[src/rtl/dmem_arbiter.sv]
// Two-port round-robin sequencer for the shared 8-bit data-memory port.
// Optional feature macro DMEM_ARB_LOCK_EN adds lock0 for atomic port-0 read-modify-write.
module dmem_arbiter #(
    parameter int unsigned MEM_LAT = 1,
    parameter logic [7:0]  CMD_RD  = 8'h01,
    parameter logic [7:0]  CMD_WR  = 8'h02
) (
    input  logic       clk,
    input  logic       rst_n,
    input  logic       req0,
    input  logic       req1,
    input  logic       we0,
    input  logic       we1,
    input  logic [7:0] addr0,
    input  logic [7:0] addr1,
    input  logic [7:0] wdata0,
    input  logic [7:0] wdata1,
`ifdef DMEM_ARB_LOCK_EN
    input  logic       lock0,
`endif
    output logic       ack0,
    output logic       ack1,
    output logic [7:0] rdata,
    output logic [7:0] cmd_memory,
    output logic [7:0] addr_memory,
    output logic [7:0] mem_wdata,
    output logic       mem_oe,
    input  logic [7:0] mem_rdata,
    output logic       busy
);

    if (MEM_LAT == 0 || MEM_LAT > 7) begin : g_bad_mem_lat
        $error("dmem_arbiter: MEM_LAT must be in 1..7");
    end

    localparam logic [2:0] LAT_LOAD = 3'(MEM_LAT - 1);

    typedef enum logic [1:0] {StIdle, StAccess, StAck} state_t;

    state_t     r_state;
    state_t     w_state_nxt;
    logic       r_we;
    logic       r_port;
    logic       r_last_grant;
    logic [2:0] r_lat_cnt;
    logic [7:0] r_addr;
    logic [7:0] r_wdata;
    logic [7:0] r_rdata;
    logic       w_grant;
    logic       w_grant_port;
    logic       w_upd_last;
    logic       w_locked;

`ifdef DMEM_ARB_LOCK_EN
    logic r_lock;

    // Lock is armed by a port-0 ack with lock0 high and consumed by the next IDLE cycle.
    always_ff @(posedge clk or negedge rst_n) begin
        if (!rst_n) begin
            r_lock <= 1'b0;
        end else if (r_state == StAck) begin
            r_lock <= lock0 & ~r_port;
        end else if (r_state == StIdle) begin
            r_lock <= 1'b0;
        end
    end

    assign w_locked = r_lock & lock0 & req0;
`else
    assign w_locked = 1'b0;
`endif

    always_comb begin
        w_state_nxt  = r_state;
        w_grant      = 1'b0;
        w_grant_port = 1'b0;
        w_upd_last   = 1'b0;
        case (r_state)
            StIdle: begin
                if (w_locked) begin
                    w_grant = 1'b1;
                end else if (req0 && req1) begin
                    w_grant      = 1'b1;
                    w_grant_port = ~r_last_grant;
                    w_upd_last   = 1'b1;
                end else if (req0 || req1) begin
                    w_grant      = 1'b1;
                    w_grant_port = req1;
                    w_upd_last   = 1'b1;
                end
                if (w_grant) begin
                    w_state_nxt = StAccess;
                end
            end
            StAccess: begin
                if (r_lat_cnt == 3'd0) begin
                    w_state_nxt = StAck;
                end
            end
            StAck:   w_state_nxt = StIdle;
            default: w_state_nxt = StIdle;
        endcase
    end

    always_ff @(posedge clk or negedge rst_n) begin
        if (!rst_n) begin
            r_state      <= StIdle;
            r_we         <= 1'b0;
            r_port       <= 1'b0;
            r_last_grant <= 1'b1;
            r_lat_cnt    <= 3'd0;
            r_addr       <= 8'h00;
            r_wdata      <= 8'h00;
            r_rdata      <= 8'h00;
        end else begin
            r_state <= w_state_nxt;
            if (w_grant) begin
                r_port    <= w_grant_port;
                r_we      <= w_grant_port ? we1 : we0;
                r_addr    <= w_grant_port ? addr1 : addr0;
                r_wdata   <= w_grant_port ? wdata1 : wdata0;
                r_lat_cnt <= LAT_LOAD;
                if (w_upd_last) begin
                    r_last_grant <= w_grant_port;
                end
            end else if (r_state == StAccess && r_lat_cnt != 3'd0) begin
                r_lat_cnt <= r_lat_cnt - 3'd1;
            end
            if (r_state == StAccess && r_lat_cnt == 3'd0 && !r_we) begin
                r_rdata <= mem_rdata;
            end
        end
    end

    always_comb begin
        cmd_memory  = 8'h00;
        addr_memory = 8'h00;
        mem_wdata   = 8'h00;
        mem_oe      = 1'b0;
        ack0        = 1'b0;
        ack1        = 1'b0;
        if (r_state == StAccess) begin
            cmd_memory  = r_we ? CMD_WR : CMD_RD;
            addr_memory = r_addr;
            if (r_we) begin
                mem_oe    = 1'b1;
                mem_wdata = r_wdata;
            end
        end
        if (r_state == StAck) begin
            ack0 = ~r_port;
            ack1 = r_port;
        end
    end

    assign rdata = r_rdata;
    assign busy  = (r_state != StIdle);

endmodule

[config.mk]
export PLATFORM = ihp-sg13g2
export DESIGN_NAME = dmem_arbiter
export DESIGN_NICKNAME = d
export VERILOG_FILES = /design/src/rtl/dmem_arbiter.sv
export SDC_FILE = /design/constraint.sdc
export NUM_CORES = 1
export LEC_CHECK = 0
export ABC_AREA = 1
export BUFFER_PORTS_ARGS = -buffer_cell sg13g2_buf_2
export CAP_MARGIN = 20
export CORE_MARGIN = 18
export CORE_UTILIZATION = 45
export CTS_BUF_LIST = sg13g2_buf_16
export CTS_CLUSTER_SIZE = 5
export DETAILED_ROUTE_END_ITERATION = 8
export GPL_ROUTABILITY_DRIVEN = 0
export HOLD_SLACK_MARGIN = 0.03
export PLACE_DENSITY_LB_ADDON = 0.15
export SLEW_MARGIN = 20
export SYNTH_ARGS = -nofsm -noshare
export SYNTH_HDL_FRONTEND = slang
export SYNTH_SLANG_ARGS = --single-unit
[constraint.sdc]
create_clock -name clk -period 1.4 [get_ports clk]
set_input_delay 0.14 -clock clk [delete_from_list [all_inputs] [get_ports clk]]
set_output_delay 0.14 -clock clk [all_outputs]
set_load 0.01 [all_outputs]
==> flow_metrics.tcl, run 1 <==
set metrics [dict create \
    wl_um 6710 \
    synth-warning-count 1 \
    total_power_mw 4.32 \
    synth_top_area_cell "dfrbpq_1" \
    finClkSkew_ns 0.00700 \
    start_util_pct 46.7 \
    ff2ff_path_depth 6 \
    synth_top_cell_area_share_pct 52.1 \
    cts_buffers 9 \
    rr_endpoint "r_wdata[7]" \
    routedWlPerCell_um 22.7 \
    clock_latency_ns 0.16 \
    detail_route.first_pass.iterations 4 \
    slew_violations 0 \
    synthToLayoutAreaGrowth_pct 37.5 \
    ys_ff_latch 32 \
    post-cts-setup-buffers 0 \
    path_clk_slew_ns 0.02 \
    ctsHoldBuffers 0 \
    r2r_start "r_state[0]" \
    worstHoldEndpoint "rdata[3]" \
    cts_buffer_depth 2 \
    holdCritPathClass "primary input to flop" \
    place.port_buffers 75 \
    post_cts_resized 0 \
    rsz0062_at_grt "no" \
    ctsRootBufferMaster "buf_16" \
    final_layout_size_suffix_gt1_share_pct 32.2 \
    reg2reg_setup_slack_ns 0.41 \
    io_pins 82 \
    clock-sinks 32 \
    synth_xor_area_share_pct 0.483 \
    fanout_violations 0 \
    min_path_cells 3 \
    first_iter_violations 49 \
    die_w_um 118 \
    synth_cell_type_count 21 \
    start_kind "flop" \
    crit_type "flop to output pin" \
    synth_comb_area_leader "simple AND/OR/NAND/NOR gates" \
    antenna-diode-count 0 \
    ant_nets 0 \
    grt_max_degree 9 \
    synthCells 199 \
    leakagePower_nw 172 \
    min_from "mem_rdata[3]" \
    n_tap_cell 0 \
    num_vias 1564 \
    htreeDepth 3 \
    crit_fanout 6 \
    setup_tns_ns 0 \
    finalCritPeriodShare_pct 82.0 \
    grt_use_total_pct 6.93 \
    final_net_count 343 \
    core_um2 6440 \
    fmax_mhz 871 \
    relSlewSlack_pct 88.1 \
    outcome "completed" \
    drc_errors 0 \
    antenna_found_initial 0 \
    setup_violations 0 \
    worst_pin_slew_ns 0.299 \
    critPathCaptureType "output pin" \
    arrival_ns 1.01 \
    vias_per_cell 5.30 \
    die_h_um 118 \
    post-dp-hpwl_um 5550 \
    synth_compound_area_share_pct 3.62 \
    synth.area.mux_share_pct 0 \
    peakVddDrop_mv 6.72 \
    syn_avg_cell_area_um2 15.1 \
    num_rows 21 \
    hold_viol 0 \
    grt-ovfl-total 0 \
    grt_pass1_vias 1728 \
    grt_pass1_wl_um 10700 \
    cp.required_ns 1.26 \
    powerDensity_nw_per_um2 1040 \
    period_needed_ns 1.15 \
    cts_tree "built" \
    synthSimpleGateAreaFrac_pct 34.9 \
    synthesis.area_um2 3010 \
    cap_violations 0 \
    dieArea_um2 13900 \
    ys_seq_area_share_pct 52.1 \
    synth.area.top_cells "dfrbpq_1, nand3_1, nand2_1, nor2b_1, o21ai_1" \
]
report_power, final:
group | switching, mW | internal (mW)
clock | 0.305 | 0.930
sequential | 0.137 | 1.81
combinational | 0.624 | 0.515
routing by layer:
metal	up-vias	wire, um	GRT usage, %
Metal1	860	-	-
Metal2	686	3470	16.5
Metal3	18	3170	11.8
Metal4	0	68	0
Metal5	-	0	0
metrics by stage:
step	utilization (%)	cells	setup WS, ns	hold slack [ns]	area [um2]
after global routing	64.2	295	0.135	0.143	4130
after detailed placement	57.8	286	0.375	0.280	3720
after global placement	57.8	286	0.391	0.278	3720
after floorplan	-	204	0.516	0.237	3040
after CTS	64.2	295	0.245	0.146	4130
final	64.2	295	0.252	0.154	4130
how the worst max path moves through the flow:
stage          startpoint            end  slack [ns]  depth (start not counted)
2_1_floorplan  r_state[0]  cmd_memory[1]        0.52                          6
3_3_place_gp         req1      r_addr[7]        0.39                          6
3_5_place_dp         req1     r_wdata[7]        0.37                          6
4_1_cts        r_state[1]   mem_wdata[5]        0.24                          7
5_1_grt        r_state[0]   mem_wdata[5]        0.13                          6
6_report       r_state[0]   mem_wdata[5]        0.25                          6
critical path: stages, from the launching register on:
cell and delay, ns:
dfrbpq_1 0.23, nand2_2 0.11, inv_1 0.09, nand2_2 0.09, buf_1 0.14, nor2b_1 0.09
buf_2 0.10
synthesized netlist by cell type (all sizes together):
master   n
nand3   54
nand2b   1
xnor2    1
nand2   39
nor2     6
a21oi    1
tielo    1
o21ai   11
nor2b   16
buf     16
inv     16
dfrbpq  32
nor3     4
and3     1
flip-flops by register name, indices dropped and copies added, names as in the netlist:
name	flops
r_addr	8
r_last_grant	1
r_lat_cnt	3
r_port	1
r_state	2
r_wdata	8
r_we	1
rdata	8
logic make-up (layout without fill, tap and decap cells):
group,after synthesis,count (layout)
AO/OA/AOI/OAI,12,12
XOR/XNOR,1,1
buffers and inverters,32,123
flip-flops,32,32
other,1,6
AND/OR/NAND/NOR,121,121
cells in the final DEF (no fill, tap or decap):
| master | synthesis | layout |
|---|---|---|
| a21oi_1 | 1 | 1 |
| buf_2 | 6 | 76 |
| nand2_2 | 5 | 5 |
| o21ai_1 | 11 | 11 |
| inv_2 | 3 | 3 |
| xnor2_1 | 1 | 1 |
| nor3_1 | 3 | 3 |
| dfrbpq_1 | 32 | 32 |
| and3_1 | 1 | 1 |
| nand2b_1 | 1 | 1 |
| buf_16 | 0 | 9 |
| nor3_2 | 1 | 1 |
| inv_1 | 13 | 13 |
| nand2_1 | 34 | 34 |
| buf_1 | 7 | 22 |
| tielo | 1 | 6 |
| nand3_1 | 54 | 54 |
| nor2_1 | 5 | 5 |
| nor2b_1 | 16 | 16 |
| nor2_2 | 1 | 1 |
cell type report:
cell class                 instances  area (um2)
fill                             354        2310
timing repair buffer              98         849
clock buffer                       9         408
inverter                          16        92.5
sequential                        32        1570
multi-input combinational        134        1170
tie                                6        43.5
(Power assumes the default switching activity.)
==> run 2, diff against run 1 <==
==> constraint.sdc (replaced) <==
create_clock -name clk -period 1.1 [get_ports clk]
set_input_delay 0.11 -clock clk [delete_from_list [all_inputs] [get_ports clk]]
set_output_delay 0.11 -clock clk [all_outputs]
set_load 0.01 [all_outputs]
==> flow_metrics.tcl, run 2 (synthesis gave the netlist of run 1 again) <==
set metrics [dict create \
    outcome "completed" \
    grt_pass1_vias 1696 \
    final_layout_size_suffix_gt1_share_pct 34.2 \
    wl_um 6690 \
    start_util_pct 46.7 \
    crit_type "flop to output pin" \
    cap_violations 0 \
    setup_tns_ns 0 \
    path_depth 7 \
    cp_slowest_cell "dfrbpq_1" \
    arrival_ns 0.91 \
    start_kind "flop" \
    first_iter_violations 55 \
    min_path_cells 3 \
    worst-path-buf-inv 4 \
    post-cts-setup-buffers 0 \
    htreeDepth 3 \
    metal4_length_um 31 \
    place_ws_ns 0.137 \
    die_w_um 118 \
    ctsHoldBuffers 0 \
    cts_buffers 9 \
    die_h_um 118 \
    powerDensity_nw_per_um2 1330 \
    finalCritPeriodShare_pct 92.4 \
    total_power_mw 5.50 \
    num_rows 21 \
    final_cell_mix "buf_2, nand3_1, nand2_1" \
    holdCritPathClass "primary input to flop" \
    grt-ovfl-total 0 \
    cp.required_ns 0.99 \
    drc_errors 0 \
    ff2ff_path_depth 6 \
    grt_pass1_wl_um 10400 \
    path_clk_slew_ns 0.02 \
    cp_cell_sequence "inv_2, nand2_2, inv_2, nand2_2, buf_4, nor2b_1, buf_2" \
    fillers 348 \
    ctsRootBufferMaster "buf_16" \
    detail_route.first_pass.iterations 4 \
    core_um2 6440 \
    dieArea_um2 13900 \
    num_vias 1513 \
    vias_per_cell 5.18 \
    n_tap_cell 0 \
    final_common_cell "buf_2" \
    grt_use_total_pct 6.78 \
    cts_tree "built" \
    critPathCaptureType "output pin" \
    clock-sinks 32 \
    antenna-diode-count 0 \
    grt_max_degree 9 \
    setup_violations 0 \
    fmax_mhz 984 \
    fanout_violations 0 \
    hold_viol 0 \
    finClkSkew_ns 0.00150 \
    relSlewSlack_pct 90.8 \
    crit_fanout 6 \
    final_net_count 340 \
    rsz0062_at_grt "no" \
    place.port_buffers 75 \
    crit_family "buffers and inverters" \
    peakVddDrop_mv 17.8 \
    metal2Wirelength_um 3560 \
    slew_violations 0 \
    period_needed_ns 1.02 \
    slowest_delay_ns 0.19 \
    ant_nets 0 \
    leakagePower_nw 173 \
    post-dp-hpwl_um 5470 \
    dr_wl_metal3_um 3090 \
    clock_latency_ns 0.16 \
    io_pins 82 \
    cts_buffer_depth 2 \
    antenna_found_initial 0 \
    worst_pin_slew_ns 0.232 \
    synthToLayoutAreaGrowth_pct 37.2 \
    finalWorstSetupSlack_ns 0.0834 \
    routedWlPerCell_um 22.9 \
]
run 2: cell count changes in the layout (fill, tap and decap cells not counted):
| cell | previous run | this run |
|---|---|---|
| dfrbpq_2 | 0 | 1 |
| dfrbpq_1 | 32 | 31 |
| inv_1 | 13 | 12 |
| buf_2 | 76 | 78 |
| buf_4 | 0 | 1 |
| inv_2 | 3 | 4 |
| buf_1 | 22 | 16 |
run 2: worst reg2reg max path, delay by kind of cell (launching register included):
family / cells / stage delay [ns]
buffers and inverters: 2 / 0.25
DFF: 1 / 0.19
and+or+nand+nor: 4 / 0.40
run 2: metrics by stage:
stage / hold slack, ns / util (%) / cells / instance area, um2
after detailed placement: 0.282 / 57.6 / 283 / 3710
final: 0.129 / 64.1 / 292 / 4130
after global routing: 0.127 / 64.1 / 292 / 4130
after CTS: 0.120 / 63.9 / 292 / 4120
after floorplan: 0.207 / - / 204 / 3040
after global placement: 0.278 / 57.6 / 283 / 3710
run 2: repair_timing:
item                                    in CTS  in global routing
gates resized for setup                      0                  3
endpoints found under the hold margin        0                  0
endpoints found under the setup margin       0                  7
run 2: area by class of cell:
| class | instances | area, um2 | area share (%) |
|---|---|---|---|
| repair buffers | 95 | 838 | 20.3 |
| flip-flops and latches | 32 | 1570 | 38.0 |
| clock buffers | 9 | 408 | 9.89 |
| multi-input cells | 134 | 1170 | 28.4 |
| inverters | 16 | 94.3 | 2.29 |
| tie cells | 6 | 43.5 | 1.06 |
run 2: power by group:
group,internal [mW],switching [mW]
sequential,2.30,0.169
clock,1.18,0.388
combinational,0.665,0.788
run 2: worst paths after layout:
path	from	slack, ns	end
setup / recovery	r_state[1]	0.08	mem_wdata[5]
max in group asynchronous	rst_n	0.62	r_lat_cnt[2]
setup reg to reg	r_state[1]	0.14	r_wdata[5]
hold / removal	mem_rdata[1]	0.13	rdata[1]
min in group asynchronous	rst_n	0.18	rdata[7]
hold reg to reg	rdata[1]	0.29	rdata[1]
run 2: layer usage:
| layer | track usage, % | part of all wire (%) | vias to the layer above |
|---|---|---|---|
| Metal4 | 0 | 0.46 | 0 |
| Metal2 | 16.3 | 53 | 649 |
| Metal5 | 0 | 0 | - |
| Metal3 | 11.4 | 46 | 11 |
| Metal1 | - | - | 853 |
==> run 3, diff against run 2 <==
--- a/config.mk
+++ b/config.mk
@@ -9,8 +9,7 @@
 export BUFFER_PORTS_ARGS = -buffer_cell sg13g2_buf_2
 export CAP_MARGIN = 20
 export CORE_MARGIN = 18
-export CORE_UTILIZATION = 45
-export CTS_BUF_LIST = sg13g2_buf_16
+export CORE_UTILIZATION = 48
 export CTS_CLUSTER_SIZE = 5
 export DETAILED_ROUTE_END_ITERATION = 8
 export GPL_ROUTABILITY_DRIVEN = 0
==> flow_metrics.tcl, run 3 (synthesis gave the netlist of run 1 again) <==
set metrics [dict create \
    outcome "completed" \
    htreeDepth 3 \
    total_power_mw 4.61 \
    clock-sinks 32 \
    die_w_um 115 \
    worstHoldEndpoint "rdata[7]" \
    peakVddDrop_mv 16.0 \
    final_layout_size_suffix_gt1_share_pct 35.4 \
    clock_latency_ns 0.22 \
    cts_buffer_depth 2 \
    fmax_mhz 957 \
    detail_route.first_pass.iterations 4 \
    grt-ovfl-total 0 \
    final_common_cell "buf_2" \
    grt_max_degree 9 \
    start_kind "flop" \
    cts_tree "built" \
    synthToLayoutAreaGrowth_pct 32.0 \
    ant_nets 0 \
    place.port_buffers 75 \
    num_rows 20 \
    leakagePower_nw 145 \
    holdCritPathClass "primary input to flop" \
    final_net_count 350 \
    antenna-diode-count 0 \
    first_iter_violations 67 \
    drc_errors 0 \
    routedWlPerCell_um 22.8 \
    postLayoutCoreUtil_pct 66.7 \
    final_cell_mix "buf_2, nand3_1, nand2_1" \
    rsz0062_at_grt "yes" \
    vias_per_cell 5.18 \
    metal4_length_um 123 \
    path_clk_slew_ns 0.04 \
    finalCritPeriodShare_pct 95.0 \
    cap_violations 0 \
    die_h_um 115 \
    core_um2 5950 \
    fanout_violations 0 \
    finClkSkew_ns 0.00374 \
    critPathCaptureType "output pin" \
    grt_pass1_wl_um 10300 \
    crit_fanout 4 \
    cts_buffers 9 \
    hold_ws_ns 0.0635 \
    worst_pin_slew_ns 0.325 \
    n_tap_cell 0 \
    fillers 322 \
    crit_type "flop to output pin" \
    start_util_pct 50.5 \
    dr_wl_metal3_um 3140 \
    min_from "mem_rdata[7]" \
    antenna_found_initial 0 \
    ff2ff_path_depth 7 \
    grt_pass1_vias 1640 \
    post-dp-hpwl_um 5570 \
    setup_tns_ns 0 \
    rr_endpoint "r_wdata[3]" \
    hold_viol 0 \
    dieArea_um2 13300 \
    num_vias 1564 \
    period_needed_ns 1.05 \
    r2r_start "r_state[1]" \
    grt_use_total_pct 7.28 \
    arrival_ns 0.94 \
    cp.required_ns 0.99 \
    powerDensity_nw_per_um2 1160 \
    io_pins 82 \
    min_path_cells 3 \
    metal2Wirelength_um 3630 \
    setup_violations 0 \
    ctsRootBufferMaster "buf_4" \
    reg2reg_setup_slack_ns 0.13 \
    slew_violations 0 \
    relSlewSlack_pct 87.0 \
    wl_um 6890 \
]
-- run 3: cell types whose count changed in the layout (fill, tap and decap cells not counted) --
cell,before,now
buf_1,16,23
dfrbpq_1,31,30
nor2b_2,0,3
buf_8,0,2
dfrbpq_2,1,2
inv_2,4,2
buf_2,78,80
buf_16,9,0
buf_4,1,9
nor2b_1,16,13
inv_4,0,2
-- run 3: repair_timing --
item	CTS	global route
setup buffers	1	8
endpoints found under the hold margin	0	0
pin swaps	0	1
hold buffers	0	0
setup endpoints to repair	9	17
gates resized for setup	2	9
-- run 3: worst max-delay path by stage --
stage               start            end  slack (ns)  depth (start not counted)
2_1_floorplan  r_state[0]  cmd_memory[1]        0.25                          6
3_3_place_gp   r_state[0]     r_wdata[7]        0.18                          4
3_5_place_dp   r_state[0]   mem_wdata[1]        0.14                          6
4_1_cts        r_state[1]   mem_wdata[1]        0.02                          7
5_1_grt        r_state[1]   mem_wdata[2]       -0.02                          7
6_report       r_state[1]   mem_wdata[4]        0.05                          7
-- run 3: worst max-delay path: stages (launching register included) --
cell and delay (ns):
dfrbpq_2 0.20, inv_4 0.03, nand2_2 0.09, inv_4 0.05, nand2_2 0.10, buf_1 0.09, nor2b_1 0.07, buf_2 0.10
-- run 3: metrics by stage --
| stage | instance area, um2 | std cells | setup slack, ns |
|---|---|---|---|
| 2_1_floorplan | 3040 | 204 | 0.246 |
| 3_3_place_gp | 3720 | 284 | 0.177 |
| 3_5_place_dp | 3720 | 284 | 0.139 |
| 4_1_cts | 3870 | 294 | 0.0181 |
| 5_1_grt | 3970 | 302 | -0.0238 |
| 6_report | 3970 | 302 | 0.0547 |
-- run 3: metal layers --
| metal | part of all wire (%) | vias up | global-route usage (%) |
|---|---|---|---|
| Metal5 | 0 | - | 0 |
| Metal4 | 1.8 | 0 | 0 |
| Metal3 | 46 | 28 | 12.1 |
| Metal2 | 53 | 665 | 17.6 |
| Metal1 | - | 871 | - |
-- run 3: where the power goes --
part	total [mW]	switching, mW	internal, mW
clock network	0.557	0.259	0.298
registers	2.47	0.175	2.30
logic	1.58	0.831	0.753
-- run 3: layout make-up --
class | count | area (um2) | share of cell area [%]
Clock buffer | 9 | 131 | 3.29
Timing Repair Buffer | 105 | 940 | 23.7
Inverter | 16 | 102 | 2.56
Multi-Input combinational cell | 134 | 1180 | 29.8
Sequential cell | 32 | 1570 | 39.6
Tie cell | 6 | 43.5 | 1.10
